This run uses the IHP SG13G2 PDK with a modified .lib file. The gates' delay, capacitance and power values were changed, so the results differ from those of the original IHP SG13G2. The other PDK files (.lef, .gds, wire RC) are unchanged.

<file path="config.mk">
export PLATFORM = ihp-sg13g2
export DESIGN_NAME = pe_sequencer
export DESIGN_NICKNAME = d
export VERILOG_FILES = /design/src/rtl/pe_sequencer_pkg.sv /design/src/rtl/pe_credit_counter.sv /design/src/rtl/pe_sequencer.sv
export SDC_FILE = /design/constraint.sdc
export NUM_CORES = 1
export LEC_CHECK = 0
export BUFFER_PORTS_ARGS = -buffer_cell sg13g2_buf_2
export CAP_MARGIN = 20
export CORE_MARGIN = 20
export CORE_UTILIZATION = 49
export CTS_BUF_LIST = sg13g2_buf_8
export CTS_CLUSTER_DIAMETER = 80
export CTS_CLUSTER_SIZE = 4
export DETAILED_ROUTE_END_ITERATION = 8
export LIB_FILES = /design/modified/sg13g2_stdcell_typ_1p20V_25C.lib
export PLACE_DENSITY_LB_ADDON = 0.3
export SLEW_MARGIN = 20
export SYNTH_ARGS = -nofsm -noshare
export SYNTH_HDL_FRONTEND = slang
export SYNTH_SLANG_ARGS = --single-unit
</file>
<file path="constraint.sdc">
create_clock -name clk -period 1.15 [get_ports clk]
set_clock_uncertainty 0.05 [all_clocks]
set_input_delay 0.23 -clock clk [delete_from_list [all_inputs] [get_ports clk]]
set_output_delay 0.23 -clock clk [all_outputs]
set_load 0.1 [all_outputs]
</file>
<file path="src/rtl/pe_sequencer_pkg.sv">
// Shared types and defaults for the PE job sequencer and its credit counter.
package pe_sequencer_pkg;

    typedef enum logic [1:0] {
        IDLE  = 2'd0,
        LOAD  = 2'd1,
        RUN   = 2'd2,
        DRAIN = 2'd3
    } state_t;

    localparam int DEFAULT_WEIGHT_DEPTH = 4;
    localparam int DEFAULT_MAX_OUT      = 8;

    // Bits needed to hold the values 0..max_val inclusive.
    function automatic int cnt_bits(input int max_val);
        return (max_val < 2) ? 1 : $clog2(max_val + 1);
    endfunction

endpackage

</file>
<file path="src/rtl/pe_credit_counter.sv">
// Up/down count of results issued to the PE but not yet returned; saturates at
// both ends and grants credit while below MAX_OUT.
module pe_credit_counter
    import pe_sequencer_pkg::*;
#(
    parameter int MAX_OUT = DEFAULT_MAX_OUT,
    parameter int CW      = cnt_bits(DEFAULT_MAX_OUT)
) (
    input  logic clk,
    input  logic rst,
    input  logic inc,
    input  logic dec,
    output logic credit,
    output logic empty_next
);

    localparam logic [CW-1:0] MAX_VAL = CW'(MAX_OUT);

    logic [CW-1:0] count;
    logic [CW-1:0] count_next;
    logic          inc_eff;
    logic          dec_eff;

    // A return with nothing outstanding is a stray pulse and must not wrap.
    assign inc_eff = inc && (count != MAX_VAL);
    assign dec_eff = dec && (count != '0);

    always_comb begin
        // NOTE: assign a default first so every path drives count_next and no latch is inferred.
        count_next = count;
        if (inc_eff && !dec_eff) begin
            count_next = count + 1'b1;
        end else if (dec_eff && !inc_eff) begin
            count_next = count - 1'b1;
        end
    end

    // NOTE: sequential state uses non-blocking assignments so all flops update together at the edge.
    always_ff @(posedge clk) begin
        if (rst) begin
            count <= '0;
        end else begin
            count <= count_next;
        end
    end

    assign credit     = (count < MAX_VAL);
    assign empty_next = (count_next == '0);

endmodule

</file>
<file path="src/rtl/pe_sequencer.sv">
// Job sequencer for one processing element: streams a weight burst into the PE,
// then issues cfg_len data beats under a credit limit and waits for all results.
module pe_sequencer
    import pe_sequencer_pkg::*;
#(
    parameter int WEIGHT_WIDTH = 16,
    parameter int WEIGHT_DEPTH = DEFAULT_WEIGHT_DEPTH,
    parameter int CNT_WIDTH    = 16,
    parameter int MAX_OUT      = DEFAULT_MAX_OUT
) (
    input  logic                    clk,
    input  logic                    rst,
    input  logic                    start,
    input  logic [CNT_WIDTH-1:0]    cfg_len,
    input  logic                    cfg_mode,
    input  logic                    cfg_add_sub_enable,
    output logic                    busy,
    output logic                    done,
    input  logic                    w_tvalid,
    output logic                    w_tready,
    input  logic [WEIGHT_WIDTH-1:0] w_tdata,
    output logic [WEIGHT_WIDTH-1:0] pe_weight_in,
    output logic                    pe_weight_in_tvalid,
    input  logic                    pe_weight_in_tready,
    output logic                    pe_weight_load_enable,
    output logic                    pe_mode,
    output logic                    pe_add_sub_enable,
    input  logic                    src_tvalid,
    output logic                    src_tready,
    output logic                    pe_in_tvalid,
    input  logic                    pe_in_tready,
    input  logic                    res_tvalid,
    input  logic                    res_tready
);

    localparam int WCW = cnt_bits(WEIGHT_DEPTH);
    localparam int OCW = cnt_bits(MAX_OUT);

    localparam logic [WCW-1:0]       W_LAST   = WCW'(WEIGHT_DEPTH - 1);
    localparam logic [CNT_WIDTH-1:0] LEN_LAST = CNT_WIDTH'(1);

    state_t               state;
    logic [WCW-1:0]       w_cnt;
    logic [CNT_WIDTH-1:0] remaining;

    logic in_load;
    logic in_run;
    logic credit;
    logic empty_next;
    logic w_hs;
    logic issue;
    logic ret;

    assign in_load = (state == LOAD);
    assign in_run  = (state == RUN);

    assign w_hs  = in_load && w_tvalid && pe_weight_in_tready;
    assign issue = in_run && src_tvalid && pe_in_tready && credit;
    assign ret   = res_tvalid && res_tready;

    // Weight path is a straight pass-through, gated off outside LOAD.
    assign w_tready              = in_load && pe_weight_in_tready;
    assign pe_weight_in_tvalid   = in_load && w_tvalid;
    assign pe_weight_in          = in_load ? w_tdata : '0;
    assign pe_weight_load_enable = in_load;

    // Data and vertical input move as one beat; both sides see the credit gate.
    assign pe_in_tvalid = in_run && src_tvalid && credit;
    assign src_tready   = in_run && pe_in_tready && credit;

    pe_credit_counter #(
        .MAX_OUT (MAX_OUT),
        .CW      (OCW)
    ) u_credit (
        .clk        (clk),
        .rst        (rst),
        .inc        (issue),
        .dec        (ret),
        .credit     (credit),
        .empty_next (empty_next)
    );

    always_ff @(posedge clk) begin
        if (rst) begin
            state             <= IDLE;
            w_cnt             <= '0;
            remaining         <= '0;
            busy              <= 1'b0;
            done              <= 1'b0;
            pe_mode           <= 1'b0;
            pe_add_sub_enable <= 1'b0;
        end else begin
            done <= 1'b0;
            case (state)
                IDLE: begin
                    if (start) begin
                        state             <= LOAD;
                        busy              <= 1'b1;
                        w_cnt             <= '0;
                        remaining         <= cfg_len;
                        pe_mode           <= cfg_mode;
                        pe_add_sub_enable <= cfg_add_sub_enable;
                    end
                end
                LOAD: begin
                    if (w_hs) begin
                        if (w_cnt == W_LAST) begin
                            w_cnt <= '0;
                            // A zero-length job only refreshes the weights.
                            if (remaining == '0) begin
                                state <= IDLE;
                                busy  <= 1'b0;
                                done  <= 1'b1;
                            end else begin
                                state <= RUN;
                            end
                        end else begin
                            w_cnt <= w_cnt + 1'b1;
                        end
                    end
                end
                RUN: begin
                    if (issue) begin
                        remaining <= remaining - 1'b1;
                        if (remaining == LEN_LAST) begin
                            state <= DRAIN;
                        end
                    end
                end
                DRAIN: begin
                    // Looking at the next count lets done follow the last return by one cycle.
                    if (empty_next) begin
                        state <= IDLE;
                        busy  <= 1'b0;
                        done  <= 1'b1;
                    end
                end
                default: begin
                    state <= IDLE;
                    busy  <= 1'b0;
                end
            endcase
        end
    end

endmodule

</file>
<file path="ihp-sg13g2_excerpts/config.mk">
# Excerpt of ihp-sg13g2/config.mk
# The design's config.mk overrides what is set with ?=.
export DONT_USE_CELLS += \
sg13g2_lgcp_1 \
sg13g2_sighold \
sg13g2_slgcp_1 \
sg13g2_dfrbp_2
export MIN_ROUTING_LAYER    ?= Metal2
export MAX_ROUTING_LAYER    ?= Metal5
</file>
<file path="ihp-sg13g2_excerpts/tech.lef">
# Excerpt of ihp-sg13g2/lef/sg13g2_tech.lef
LAYER Metal2
  TYPE ROUTING ;
  DIRECTION VERTICAL ;
  PITCH 0.48 ;
  WIDTH 0.20 ;
END Metal2
LAYER Metal3
  TYPE ROUTING ;
  DIRECTION HORIZONTAL ;
  PITCH 0.42 ;
  WIDTH 0.20 ;
END Metal3
LAYER Metal4
  TYPE ROUTING ;
  DIRECTION VERTICAL ;
  PITCH 0.48 ;
  WIDTH 0.20 ;
END Metal4
LAYER Metal5
  TYPE ROUTING ;
  DIRECTION HORIZONTAL ;
  PITCH 0.42 ;
  WIDTH 0.20 ;
END Metal5
# Excerpt of ihp-sg13g2/lef/sg13g2_stdcell.lef
SITE CoreSite
  CLASS CORE ;
  SIZE 0.48 BY 3.78 ;
END CoreSite
</file>
<file path="ihp-sg13g2_excerpts/setRC.tcl">
# Excerpt of ihp-sg13g2/setRC.tcl
# kohm/um and pF/um, for estimates until the routed wires are extracted.
set_layer_rc -layer Metal2 -resistance 2.53519E-03 -capacitance 1.69121E-04
set_layer_rc -layer Metal3 -resistance 1.54329E-03 -capacitance 1.82832E-04
set_layer_rc -layer Metal4 -resistance 6.31424E-04 -capacitance 1.66454E-04
set_layer_rc -layer Metal5 -resistance 6.84051E-04 -capacitance 8.57431E-05
set_wire_rc -signal -resistance 2.07259E-03 -capacitance 1.73072E-04
set_wire_rc -clock -resistance 2.48603E-03 -capacitance 1.44812E-04
</file>
<file path="ihp-sg13g2_excerpts/modified/cells.lib">
/* modified .lib: these are not the original PDK's values */
/* Excerpt of the modified library that the flow read. It holds, for a selection of cell families,
   the type with the most instances after synthesis of run 1. Some cells of the worst setup path
   after layout of run 1 are included. Some of that path's arcs have their delay table, with only
   the index points near the path's slews and loads. Of an arc's conditions, only those that set its
   delay on the path are kept. Further tables are examples, with their first few index points only.
   Other cells, attributes and tables are omitted. */
/* /design/modified/sg13g2_stdcell_typ_1p20V_25C.lib (modified) */
library (sg13g2_stdcell_typ_1p20V_25C) {
  delay_model : table_lookup;
  capacitive_load_unit (1,pf);
  leakage_power_unit : "1pW";
  time_unit : "1ns";
  voltage_unit : "1V";
  nom_voltage : 1.2;
  power_lut_template (POWER_7x7ds1) {
    variable_1 : input_transition_time;
    variable_2 : total_output_net_capacitance;
  }
  lu_table_template (TIMING_DELAY_7x7ds1) {
    variable_1 : input_net_transition;
    variable_2 : total_output_net_capacitance;
  }
  power_lut_template (passive_POWER_7x1ds1) {
    variable_1 : input_transition_time;
  }
  cell (sg13g2_a21oi_1) {
    area : 9.072;
    cell_leakage_power : 194.611;
    pin (Y) {
      direction : "output";
      function : "!((A1*A2)+B1)";
      max_capacitance : 0.3;
      internal_power () {
        related_pin : "B1";
        rise_power (POWER_7x7ds1) {
          index_1 ("0.0186, 0.0966");
          index_2 ("0.001, 0.0234");
          values ( \
            "0.00176382, 0.00211574", \
            "0.00171707, 0.00192001" \
          );
        }
      }
    }
    pin (A1) {
      direction : "input";
      capacitance : 0.00229058;
    }
    pin (A2) {
      direction : "input";
      capacitance : 0.00231761;
    }
    pin (B1) {
      direction : "input";
      capacitance : 0.0021875;
    }
  }
  cell (sg13g2_a221oi_1) {
    area : 14.5152;
    pin (Y) {
      direction : "output";
      function : "!((A1*A2)+(B1*B2)+C1)";
      max_capacitance : 0.3;
      timing () {
        related_pin : "A2";
        timing_sense : negative_unate;
        timing_type : combinational;
        when : "(A1 * B1 * !B2 * !C1)";
        cell_rise (TIMING_DELAY_7x7ds1) {
          index_1 ("0.0186, 0.0966, 0.174");
          index_2 ("0.001, 0.0234, 0.039");
          values ( \
            "0.131669, 0.35329, 0.505615", \
            "0.165266, 0.388281, 0.540836", \
            "0.188089, 0.414276, 0.567075" \
          );
        }
      }
    }
    pin (A1) {
      direction : "input";
      capacitance : 0.00225458;
    }
    pin (A2) {
      direction : "input";
      capacitance : 0.00228188;
    }
    pin (B1) {
      direction : "input";
      capacitance : 0.00222264;
    }
    pin (B2) {
      direction : "input";
      capacitance : 0.00229565;
    }
    pin (C1) {
      direction : "input";
      capacitance : 0.00217048;
    }
  }
  cell (sg13g2_and2_1) {
    area : 9.072;
    cell_leakage_power : 187.15;
    pin (X) {
      direction : "output";
      function : "(A*B)";
      max_capacitance : 0.3;
      timing () {
        related_pin : "A";
        timing_sense : positive_unate;
        timing_type : combinational;
        cell_rise (TIMING_DELAY_7x7ds1) {
          index_1 ("0.0186, 0.0966");
          index_2 ("0.001, 0.0234");
          values ( \
            "0.08022, 0.163449", \
            "0.11917, 0.203576" \
          );
        }
      }
      internal_power () {
        related_pin : "B";
        rise_power (POWER_7x7ds1) {
          index_1 ("0.0186, 0.0966, 0.174");
          index_2 ("0.001, 0.0234");
          values ( \
            "0.00929715, 0.00977599", \
            "0.00900383, 0.00943248", \
            "0.00895039, 0.00930771" \
          );
        }
      }
    }
    pin (A) {
      direction : "input";
      capacitance : 0.00254256;
    }
    pin (B) {
      direction : "input";
      capacitance : 0.00253612;
    }
  }
  cell (sg13g2_buf_1) {
    area : 7.2576;
    cell_leakage_power : 174.301;
    pin (X) {
      direction : "output";
      function : "A";
      max_capacitance : 0.3;
    }
    pin (A) {
      direction : "input";
      capacitance : 0.00203705;
    }
  }
  cell (sg13g2_buf_2) {
    area : 9.072;
    pin (X) {
      direction : "output";
      function : "A";
      max_capacitance : 0.6;
      timing () {
        related_pin : "A";
        timing_sense : positive_unate;
        timing_type : combinational;
        cell_rise (TIMING_DELAY_7x7ds1) {
          index_1 ("0.0966, 0.174");
          index_2 ("0.001, 0.0468, 0.078");
          values ( \
            "0.0701313, 0.123542, 0.15633", \
            "0.0882998, 0.142822, 0.17566" \
          );
        }
      }
    }
    pin (A) {
      direction : "input";
      capacitance : 0.00235733;
    }
  }
  cell (sg13g2_dfrbpq_1) {
    area : 48.9888;
    cell_leakage_power : 418.623;
    pin (Q) {
      direction : "output";
      function : "IQ";
      max_capacitance : 0.3;
      timing () {
        related_pin : "CLK";
        timing_sense : non_unate;
        timing_type : rising_edge;
        cell_fall (TIMING_DELAY_7x7ds1) {
          index_1 ("0.0186, 0.0966");
          index_2 ("0.001, 0.0234");
          values ( \
            "0.168171, 0.227939", \
            "0.209164, 0.26907" \
          );
        }
      }
    }
    pin (CLK) {
      direction : "input";
      capacitance : 0.00246502;
      internal_power () {
        rise_power (passive_POWER_7x1ds1) {
          index_1 ("0.0186, 0.0966, 0.174");
          values ( \
            "0.0106049, 0.0102341, 0.0102594" \
          );
        }
      }
    }
    pin (D) {
      direction : "input";
      capacitance : 0.00126346;
    }
    pin (RESET_B) {
      direction : "input";
      capacitance : 0.00452713;
    }
    ff (IQ,IQN) {
      clear : "RESET_B'";
      clocked_on : "CLK";
      next_state : "D";
    }
  }
  cell (sg13g2_inv_1) {
    area : 5.4432;
    cell_leakage_power : 54.8128;
    pin (Y) {
      direction : "output";
      function : "!(A)";
      max_capacitance : 0.3;
      timing () {
        related_pin : "A";
        timing_sense : negative_unate;
        timing_type : combinational;
        cell_rise (TIMING_DELAY_7x7ds1) {
          index_1 ("0.0186, 0.0966");
          index_2 ("0.001, 0.0234");
          values ( \
            "0.0226212, 0.0933866", \
            "0.0438167, 0.140117" \
          );
        }
      }
    }
    pin (A) {
      direction : "input";
      capacitance : 0.00272408;
    }
  }
  cell (sg13g2_mux2_1) {
    area : 18.144;
    cell_leakage_power : 293.143;
    pin (X) {
      direction : "output";
      function : "(!S*A0)+(S*A1)";
      max_capacitance : 0.3;
      timing () {
        related_pin : "A0";
        timing_sense : positive_unate;
        timing_type : combinational;
        cell_rise (TIMING_DELAY_7x7ds1) {
          index_1 ("0.0186, 0.0966, 0.174");
          index_2 ("0.001, 0.0234");
          values ( \
            "0.0598771, 0.1134", \
            "0.0867929, 0.140568", \
            "0.105109, 0.159561" \
          );
        }
      }
    }
    pin (A0) {
      direction : "input";
      capacitance : 0.00250249;
    }
    pin (A1) {
      direction : "input";
      capacitance : 0.00259615;
    }
    pin (S) {
      direction : "input";
      capacitance : 0.00454528;
    }
  }
  cell (sg13g2_nand2_1) {
    area : 7.2576;
    cell_leakage_power : 72.3086;
    pin (Y) {
      direction : "output";
      function : "!(A*B)";
      max_capacitance : 0.3;
    }
    pin (A) {
      direction : "input";
      capacitance : 0.00213559;
    }
    pin (B) {
      direction : "input";
      capacitance : 0.00220381;
    }
  }
  cell (sg13g2_nand3b_1) {
    area : 12.7008;
    pin (Y) {
      direction : "output";
      function : "!(!A_N*B*C)";
      max_capacitance : 0.3;
      timing () {
        related_pin : "A_N";
        timing_sense : positive_unate;
        timing_type : combinational;
        cell_fall (TIMING_DELAY_7x7ds1) {
          index_1 ("0.0186, 0.0966");
          index_2 ("0.001, 0.0234");
          values ( \
            "0.0822399, 0.231182", \
            "0.116326, 0.265288" \
          );
        }
      }
    }
    pin (A_N) {
      direction : "input";
      capacitance : 0.00164469;
    }
    pin (B) {
      direction : "input";
      capacitance : 0.00220009;
    }
    pin (C) {
      direction : "input";
      capacitance : 0.00221248;
    }
  }
  cell (sg13g2_nor2_1) {
    area : 7.2576;
    cell_leakage_power : 91.2159;
    pin (Y) {
      direction : "output";
      function : "!(A+B)";
      max_capacitance : 0.3;
    }
    pin (A) {
      direction : "input";
      capacitance : 0.00203726;
    }
    pin (B) {
      direction : "input";
      capacitance : 0.00195577;
    }
  }
  cell (sg13g2_nor2b_1) {
    area : 9.072;
    pin (Y) {
      direction : "output";
      function : "!(A+!B_N)";
      max_capacitance : 0.3;
      timing () {
        related_pin : "B_N";
        timing_sense : positive_unate;
        timing_type : combinational;
        cell_rise (TIMING_DELAY_7x7ds1) {
          index_1 ("0.0186, 0.0966, 0.174, 0.3294");
          index_2 ("0.001, 0.0234");
          values ( \
            "0.0711717, 0.201167", \
            "0.104375, 0.234615", \
            "0.125719, 0.256139", \
            "0.156083, 0.287291" \
          );
        }
      }
    }
    pin (A) {
      direction : "input";
      capacitance : 0.00195873;
    }
    pin (B_N) {
      direction : "input";
      capacitance : 0.00151817;
    }
  }
  cell (sg13g2_o21ai_1) {
    area : 9.072;
    cell_leakage_power : 191.226;
    pin (Y) {
      direction : "output";
      function : "!((A1+A2)*B1)";
      max_capacitance : 0.3;
      timing () {
        related_pin : "A2";
        timing_sense : negative_unate;
        timing_type : combinational;
        cell_rise (TIMING_DELAY_7x7ds1) {
          index_1 ("0.0966, 0.174");
          index_2 ("0.001, 0.0234");
          values ( \
            "0.106356, 0.30491", \
            "0.131336, 0.347022" \
          );
        }
      }
      timing () {
        related_pin : "B1";
        timing_sense : negative_unate;
        timing_type : combinational;
        when : "(!A1 * A2)";
        cell_fall (TIMING_DELAY_7x7ds1) {
          index_1 ("0.0186, 0.0966");
          index_2 ("0.001, 0.0234");
          values ( \
            "0.0369443, 0.151759", \
            "0.0620956, 0.199535" \
          );
        }
      }
    }
    pin (A1) {
      direction : "input";
      capacitance : 0.00236009;
    }
    pin (A2) {
      direction : "input";
      capacitance : 0.00233842;
    }
    pin (B1) {
      direction : "input";
      capacitance : 0.00224674;
    }
  }
  cell (sg13g2_or4_1) {
    area : 14.5152;
    cell_leakage_power : 104.252;
    pin (X) {
      direction : "output";
      function : "(A+B+C+D)";
      max_capacitance : 0.3;
      timing () {
        related_pin : "A";
        timing_sense : positive_unate;
        timing_type : combinational;
        cell_rise (TIMING_DELAY_7x7ds1) {
          index_1 ("0.0186, 0.0966");
          index_2 ("0.001, 0.0234, 0.039");
          values ( \
            "0.0547155, 0.111125, 0.146915", \
            "0.0896103, 0.145896, 0.181698" \
          );
        }
      }
    }
    pin (A) {
      direction : "input";
      capacitance : 0.00217379;
    }
    pin (B) {
      direction : "input";
      capacitance : 0.00209761;
    }
    pin (C) {
      direction : "input";
      capacitance : 0.00207009;
    }
    pin (D) {
      direction : "input";
      capacitance : 0.00200112;
    }
  }
  cell (sg13g2_tiehi) {
    area : 7.2576;
    cell_leakage_power : 73.7439;
    pin (L_HI) {
      direction : "output";
      function : "1";
    }
  }
  cell (sg13g2_xnor2_1) {
    area : 14.5152;
    cell_leakage_power : 202.558;
    pin (Y) {
      direction : "output";
      function : "!(A^B)";
      max_capacitance : 0.3;
      timing () {
        related_pin : "A";
        timing_sense : non_unate;
        timing_type : combinational;
        cell_rise (TIMING_DELAY_7x7ds1) {
          index_1 ("0.0186, 0.0966");
          index_2 ("0.001, 0.0234");
          values ( \
            "0.0369893, 0.126762", \
            "0.0557177, 0.148636" \
          );
        }
      }
    }
    pin (A) {
      direction : "input";
      capacitance : 0.00416012;
    }
    pin (B) {
      direction : "input";
      capacitance : 0.00376535;
    }
  }
}
</file>
(results with the modified .lib)
# The excerpt's cells in the synthesized netlist of run 1

Instances and area:

| cell type        | number | area (um2) |
|---|---|---|
| a21oi_1          | 38     | 344.7 |
| dfrbpq_1         | 29     | 1420.7 |
| and2_1           | 25     | 226.8 |
| o21ai_1          | 21     | 190.5 |
| nand2_1          | 19     | 137.9 |
| nor2_1           | 19     | 137.9 |
| buf_1            | 9      | 65.3 |
| inv_1            | 8      | 43.5 |
| nor2b_1          | 7      | 63.5 |
| a221oi_1         | 5      | 72.6 |
| mux2_1           | 4      | 72.6 |
| or4_1            | 3      | 43.5 |
| buf_2            | 3      | 27.2 |
| xnor2_1          | 1      | 14.5 |
| nand3b_1         | 1      | 12.7 |
| tiehi            | 1      | 7.3 |
| other types (18) | 66     | 729.2 |
| total            | 259    | 3610.4 |

# Worst setup path after layout of run 1, arc by arc

With extracted wires. A load is pins plus wire; the timer also models wire resistance, so a delay can differ from the table's value at that load.

Kind: register to register
Clock arrival at the launching flip-flop: 0.1174 ns

Arc by arc:

| cell type | arc    | edge in and out | input wire delay (ns) | input transition (ns) | load (pF) | cell delay (ns) | arrival at the output (ns) |
|---|---|---|---|---|---|---|---|
| dfrbpq_1  | CLK->Q | rise->fall      | 0.0000                | 0.0190                | 0.0062    | 0.1822          | 0.2997 |
| nand3b_1  | A_N->Y | fall->fall      | 0.0000                | 0.0309                | 0.0101    | 0.1482          | 0.4480 |
| o21ai_1   | A2->Y  | fall->rise      | 0.0001                | 0.1145                | 0.0053    | 0.1506          | 0.5987 |
| nor2b_1   | B_N->Y | rise->rise      | 0.0000                | 0.1220                | 0.0110    | 0.1697          | 0.7684 |
| buf_2     | A->X   | rise->rise      | 0.0001                | 0.1070                | 0.0168    | 0.0910          | 0.8595 |
| o21ai_1   | B1->Y  | rise->fall      | 0.0002                | 0.0353                | 0.0044    | 0.0604          | 0.9201 |
| a221oi_1  | A2->Y  | fall->rise      | 0.0000                | 0.0539                | 0.0018    | 0.1547          | 1.0748 |

Arrival: 1.0749 ns
Data required time: 1.0640 ns
Path slack: -0.0108 ns

(results with the modified .lib)
==> run summary, run 1 <==
The flow ran to the end, but the final reports show violations. The final reports fail on setup timing. The overall die width works out to 126 um. The later-pin clock latency in the skew report is 120 ps. Setup repair after global routing could not meet its margin everywhere. Synthesis inferred 29 register bits. Setup violations remaining at the end of the flow were counted as 2. The compound-cell area share of the yosys netlist was 0.190; the first-pass iteration count of the detailed router was 4. The clock net in this run drives a total of 29 sinks.

The worst reg-to-reg setup slack is -10 ps. A synthesized cell averages 13.9 um2. The number of max-slew violations in the final report is 0. Summed over all layers, the global routing overflow is 0. The endpoint identified for the worst register-to-register timing path is remaining[0]. The core occupancy in the finished layout is 0.753. The CTS clock-pin slew for the worst setup and hold paths is 20 ps. Cell occurring most often along the worst timing path: sg13g2_o21ai_1. The tightest min-delay check is of the primary input to register type.

The detail route stage leaves a number of antenna-violating nets equal to 0. The instance count of the mapped netlist was 259; the count of unresolved DRC violations after routing was 0. The number of cells on the worst reg-to-reg path is 6. The synthesized cell area is 0.00361 mm2.

In the synthesized netlist the dominant register cell turns out to be sg13g2_dfrbpq_1. The final route contains 2258 vias. After filler insertion, the fill cell instance count of the layout stands at 330. Summed over all layers, the routed wires come to 8.56 mm.

The root cell of the clock tree was sg13g2_buf_8. The post-detailed-route wirelength per cell works out to 20.7 um. The combined buffer and inverter count along the critical path was 1; the total power was 2900 uW.

For this run, the slowest stage of the critical path takes 180 ps. VDD sags by at most 0.00588 V. The startpoint identified for the worst register-to-register timing path is u_credit.count[3].

Clock buffer count from CTS: 9. Along the worst path, the maximum fanout reaches 5. After detailed routing, the number of vias per cell comes to 5.45. Final hold analysis gives a worst-case slack of 204 ps. The run gives 1 as the number of synthesis warnings. The H-tree was split into 3 levels. The detailed-placement wirelength estimate was 6.94 mm; the global-route usage over all layers was 0.0746. The initial core utilization is 0.508, and the sequential-to-total area share from yosys stat is 0.393.

Final worst-path cycle share: 1.01. Grouping stages by cell kind, the critical path spends the most delay in compound AO/OA/AOI/OAI gates. Input and output buffers added on the ports amount to 67. The run gives -10.8 ps as the minimum setup slack in the final design. Top achievable clock speed: 861 MHz.

The smallest clock period supported by the final layout is computed as 1160 ps. Critical-path cell with the highest stage delay: sg13g2_dfrbpq_1. The worst hold path begins at rst. The type of element capturing the critical path is a register. The number of tap cells added at floorplan came out at 0. The critical path class is register to register. Number of nets at the end of the flow: 452.

STA classifies the critical path startpoint as a register. Before CTS, the worst setup slack after placement is -60.0 ps. The share of layout cells above drive strength 1 works out to 0.300. The tools report the static leakage as 0.196 uW.

After synthesis, the largest family of logic cells by area is simple AND/OR/NAND/NOR gates. Max-fanout violation count: 0. The simple-gate share of the synthesized area works out to 0.330. The global-route wire length before repair was 13.2 mm; the cell area power density was 542 mW/mm2. In this run the cell area measured after placement is 0.00499 mm2. The tools report the final design area excluding fillers as 0.00535 mm2. The multiplexer fraction of the synthesized cell area came out at 0.0256.

The repair_antennas step left the layout with diodes totalling 0. The via count of the first global-routing pass came out at 2223. For the pin with the worst max-slew slack, the measured transition is 220 ps. The number of different library cells used by synthesis comes to 34. The initial antenna violation count was 0.

For the final weighted congestion in routability-driven placement, the log shows 0.579. For this design the top-level I/O count stands at 68. Data on the critical path arrives at its endpoint at 1070 ps. The detailed router finished its first iteration with 126 violations. The initialized floorplan defines 22 standard-cell rows. Counting along the longest clock path gives a buffer depth of 2. TritonCTS built the clock tree. The floorplan step defined a core boundary enclosing 0.00711 mm2. The floorplan die height was 126 um. Post-synthesis xor/xnor area fraction: 0.00402. Largest net degree at the start of global routing: 9. The tools report the max-slew headroom at the worst pin as 0.912. The run gives 1060 ps as the required time at the worst-slack endpoint.

Relative to the synthesized area, the layout overhead comes to 48.2%. The critical path goes through nand3b_1 -> o21ai_1 -> nor2b_1 -> buf_2 -> o21ai_1 -> a221oi_1. Max-cap violations in this run came to 0. For the number of hold-slack violations in the final timing report, the log shows 0. The instance count along the most critical hold path was 2.

The path with the worst hold slack has its endpoint at w_cnt[0]. The floorplan step defined a die boundary enclosing 0.0158 mm2.
## area by class of cell
class	count	area [um2]	share of cell area
Timing Repair Buffer	126	1350	0.252
Tie cell	29	210	0.0393
Sequential cell	29	1420	0.266
Multi-Input combinational cell	206	2080	0.388
Clock inverter	7	38.1	0.00712
Inverter	8	43.5	0.00814
Clock buffer	9	212	0.0397
## cells in the mapped netlist (3+ instances only)
| master | number | area, um2 |
|---|---|---|
| sg13g2_or4_1 | 3 | 43.5 |
| sg13g2_nand2b_1 | 16 | 145 |
| sg13g2_a221oi_1 | 5 | 72.6 |
| sg13g2_nor4_1 | 6 | 65.3 |
| sg13g2_nand2_1 | 19 | 138 |
| sg13g2_nor2_1 | 19 | 138 |
| sg13g2_mux2_1 | 4 | 72.6 |
| sg13g2_inv_1 | 8 | 43.5 |
| sg13g2_nand3_1 | 7 | 63.5 |
| sg13g2_buf_1 | 9 | 65.3 |
| sg13g2_nor2b_1 | 7 | 63.5 |
| sg13g2_and3_1 | 3 | 38.1 |
| sg13g2_o21ai_1 | 21 | 191 |
| sg13g2_or3_1 | 3 | 38.1 |
| sg13g2_buf_2 | 3 | 27.2 |
| sg13g2_dfrbpq_1 | 29 | 1420 |
| sg13g2_and2_1 | 25 | 227 |
| sg13g2_a22oi_1 | 6 | 65.1 |
| sg13g2_nor3_1 | 13 | 118 |
| sg13g2_a21oi_1 | 38 | 345 |
## worst register-to-register path, stage delays in order (launching register included)
cell	delay (ps)
sg13g2_dfrbpq_1	180
sg13g2_nand3b_1	150
sg13g2_o21ai_1	150
sg13g2_nor2b_1	170
sg13g2_buf_2	90
sg13g2_o21ai_1	60
sg13g2_a221oi_1	150
## cells by family after synthesis
family                 after synthesis
AND/OR/NAND/NOR                    129
AO/OA/AOI/OAI                       71
flip-flops                          29
buffers and inverters               23
multiplexers                         5
XOR/XNOR                             1
other                                1
## state kept, by name (all words and copies together) (netlist names)
signal	cells
done	1
busy	1
state	2
pe_mode	1
u_credit.count	4
w_cnt	3
remaining	16
pe_add_sub_enable	1
## layout by cell type, fill, tap and decap left out, drive strengths merged, types with 4 or more instances in the layout
cell / count
buf: 135
a21oi: 38
nor3: 14
nor2b: 7
nor4: 7
mux2: 5
a22oi: 6
or3: 4
tiehi: 29
nor2: 20
o21ai: 21
nand3: 7
dfrbpq: 29
and2: 25
nand2b: 17
nand2: 19
inv: 15
a221oi: 5
## power by group
part,internal [uW],switching (uW)
Clock,664,300
Combinational,249,304
Sequential,1360,20.2
Total,2280,625
## timing repair
item                                    in CTS  in global routing
pin swaps                                    1                 22
resized for setup                            2                 13
setup buffers                                1                  6
endpoints found under the setup margin      17                 37
hold buffers                                 0                  0
## per-stage QoR
step / instances / TNS, ps
floorplan: 287 / -116
global placement: 391 / -107
detailed placement: 391 / -426
CTS: 408 / 0
global route: 414 / -1400
finish: 414 / -17.4
## per-layer routing
layer   track usage  vias up  part of all wire  wire length (um)
Metal5            0        -                 0                 0
Metal4            0        0             0.049               416
Metal3        0.123       64              0.46              3920
Metal1            -     1208                 -                 -
Metal2        0.183      986              0.49              4220
## worst max-delay path by stage
stage                         end              start  cells past startpoint
floorplan            pe_in_tvalid           state[0]                      5
global placement     remaining[2]         src_tvalid                      7
detailed placement   remaining[0]         src_tvalid                      7
CTS                  remaining[0]  u_credit.count[3]                      6
global route        remaining[14]  u_credit.count[3]                      7
finish               remaining[0]  u_credit.count[3]                      6
Note: power is estimated with default switching activity, not from simulation.
==> inputs of run 2 (changes only) <==
--- a/config.mk
+++ b/config.mk
@@ -15,6 +15,7 @@
 export DETAILED_ROUTE_END_ITERATION = 8
 export LIB_FILES = /design/modified/sg13g2_stdcell_typ_1p20V_25C.lib
 export PLACE_DENSITY_LB_ADDON = 0.3
+export RECOVER_POWER = 25
 export SLEW_MARGIN = 20
 export SYNTH_ARGS = -nofsm -noshare
 export SYNTH_HDL_FRONTEND = slang
(results with the modified .lib)
==> run 2 against run 1 <==
  * The flow still finishes with violations (setup timing)
  * Register-to-register slack about the same
  * Setup slack got worse by 0.83 ps
  * Routed wire length shrank 0.23%
  * Via count decreased by 1.1%
  * Combinational power barely moved
  * Flip-flop and latch count stayed put
  * Global-route usage unchanged
==> run summary, run 2 (synthesis results as in run 1) <==
The routed via count divided by cell count was 5.40 (-1.1%); the share of layout cells above drive strength 1 was 0.290 (-0.00966). For the hold slack, the log shows 205 ps (+0.627 ps). For the later-pin clock latency in the skew report, the log shows 120 ps (about the same).

For hold timing, the worst endpoint is w_cnt[0]. For the global-route usage over all layers, the log shows 0.0746 (unchanged). The critical path in this run is classified as register to register. The run gives 68 (unchanged) as the I/O pin count. For the via count of the first global-routing pass, the log shows 2223 (unchanged). The total core area is 0.00711 mm2 (unchanged). TritonCTS built the clock tree. The total negative slack is -18.2 ps (-0.888 ps).

The count of final setup violators is 2 (unchanged), and the shortest clock period the worst path allows after layout is 1160 ps (+0.834 ps). For the count of unresolved DRC violations after routing, the log shows 0 (unchanged). The detailed-placement wirelength estimate came out at 6.94 mm (unchanged). Instance count along the most critical hold path: 2 (unchanged). The tools report the count of standard-cell rows as 22 (unchanged). The overall die width is 126 um (unchanged), and the full die area is 0.0158 mm2 (unchanged). The run gives 0.869 (-0.0431) as the max-slew headroom at the worst pin. The count of fill cells added during filler insertion came out at 332 (+0.61%). The largest fanout of any net on the critical path was 5 (unchanged); the CTS clock-pin slew for the worst setup and hold paths was 20 ps (about the same). The number of cells traversed by the worst register-to-register path is 6 (unchanged).

The logs give 1070 ps (about the same) for the signal arrival time at the worst endpoint and 0 (unchanged) for the number of nets still failing antenna checks after routing. The tools report the type of element capturing the critical path as a register. The maximum VDD drop is 0.00584 V (-0.70%). The initial antenna violation count came out at 0 (unchanged).

The library cell used most frequently in the layout, excluding fill and tap cells, is sg13g2_buf_2. For the minimum setup slack in the final design, the log shows -11.7 ps (-0.834 ps). The logs give 4 (unchanged) for the first-pass iteration count of the detailed router and 29 (unchanged) for the clock net sink count.

For the initial core utilization, the log shows 0.508 (unchanged). The floorplan die height works out to 126 um (unchanged). The tree is rooted in a sg13g2_buf_8.

The logs give 861 MHz (about the same) for the top achievable clock speed and 4.26 mm (+1.0%) for the Metal2 routed wirelength after detailed routing. The tools report the Metal3 wire length as 3.93 mm (+0.13%). The run gives 0.579 (unchanged) as the final weighted congestion in routability-driven placement. The run gives 0 (unchanged) as the max capacitance violation total.

remaining holds more flip-flops than any other register. The number of flip-flops under the largest register name was 16 (unchanged); the CTS H-tree depth was 3 (unchanged). The required time at the worst-slack endpoint is 1060 ps (about the same), and the number of diodes is 0 (unchanged). The cell area power density was 542 mW/mm2 (-0.13%). The tools report the category of the worst setup path launch point as a register. The run finished, with violations left. The growth of design area from synthesis to finish was 48.0%; the post-detailed-route wirelength per cell was 20.6 um (-0.23%). For the clock buffer count from CTS, the log shows 9 (unchanged). The number of input and output port buffers inserted is 67 (unchanged). The tools report the launch instance of the worst min-delay path as rst. The tools report the worst reg-to-reg setup slack as -10 ps (about the same). Tracing the worst setup path back leads to its startpoint at u_credit.count[3]. The violation count after the first detailed-route iteration was 116 (-7.9%). The max-fanout violation count was 0 (unchanged). The top cell types in the final layout, fill and taps aside, are 57 x sg13g2_buf_2, 48 x sg13g2_buf_1, 36 x sg13g2_a21oi_1. The post-detailed-routing wire length is 8.54 mm (-0.23%), and the largest net degree at the start of global routing is 9 (unchanged). The endpoint identified for the worst register-to-register timing path is remaining[0].

The min-delay analysis places its worst path in the category primary input to register. For the standard cell area after detailed placement, the log shows 0.00499 mm2 (unchanged). Via count of the routed design: 2234 (-1.1%). The final design area excluding fillers was 0.00535 mm2 (-0.14%); the slew at the pin with the worst max-slew slack was 328 ps (+108 ps). The run gives 0.196 uW (about the same) as the static leakage. The number of max-slew violations in the final report came out at 0 (unchanged).

Reg-to-reg startpoint: u_credit.count[3]. For the number of tap cells added at floorplan, the log shows 0 (unchanged). Setup repair after global routing could not meet its margin everywhere.

The checks that failed: setup timing. The logs give 452 (unchanged) for the number of nets at the end of the flow and -60.0 ps (unchanged) for the worst slack after detailed placement. The total Metal4 wirelength after detailed routing is 349 um (-16%).

The logs give 0 (unchanged) for the number of hold-slack violations in the final timing report and 0 (unchanged) for the sum of overflow across all layers after global routing. The largest registers in the layout are remaining (16), u_credit.count (4), w_cnt (3). For the maximum number of buffers from clock root to sink, the log shows 2 (unchanged). The final worst-path cycle share came out at 1.01 (about the same).

The logs give 0 (unchanged) for the number of hold buffers added after CTS and 13.2 mm (unchanged) for the global-route wire length before repair.
-- run 2: per-stage QoR --
step                      std cells   util  total power [uW]
after floorplan                 287      -              1720
after global placement          391  0.702              1920
after detailed placement        391  0.702              1930
after CTS                       408  0.739              2900
after global routing            414  0.752              3000
final                           414  0.752              2900
-- run 2: layer usage --
| metal | vias to the layer above | part of all wire | track usage |
|---|---|---|---|
| Metal3 | 65 | 0.46 | 0.123 |
| Metal1 | 1209 | - | - |
| Metal4 | 0 | 0.041 | 0 |
| Metal2 | 960 | 0.50 | 0.183 |
| Metal5 | - | 0 | 0 |
-- run 2: critical path: stages (launching register included) --
cell,delay (ps)
sg13g2_dfrbpq_1,180
sg13g2_nand3b_1,150
sg13g2_o21ai_1,150
sg13g2_nor2b_1,170
sg13g2_buf_2,90
sg13g2_o21ai_1,60
sg13g2_a221oi_1,150
-- run 2: final cells by class --
cell class | count | area, um2 | area share
Timing Repair Buffer | 126 | 1340 | 0.251
Sequential cell | 29 | 1420 | 0.266
Tie cell | 29 | 210 | 0.0394
Inverter | 8 | 43.5 | 0.00815
Clock buffer | 9 | 212 | 0.0397
Multi-Input combinational cell | 206 | 2080 | 0.388
Clock inverter | 7 | 38.1 | 0.00713
-- run 2: worst max path at each step --
stage / cells past startpoint / endpoint
5_1_grt: 7 / remaining[14]
3_3_place_gp: 7 / remaining[2]
3_5_place_dp: 7 / remaining[0]
6_report: 6 / remaining[0]
2_1_floorplan: 5 / pe_in_tvalid
4_1_cts: 6 / remaining[0]
-- run 2: power breakdown --
part / internal [uW] / switching [uW]
logic: 248 / 304
clock network: 664 / 295
registers: 1360 / 20.1
-- run 2: what timing repair did --
action	4_1_cts	5_1_grt
endpoints found under the hold margin	0	0
pin swaps	1	22
setup buffers	1	6
setup endpoints to repair	17	37
resized for setup	2	13
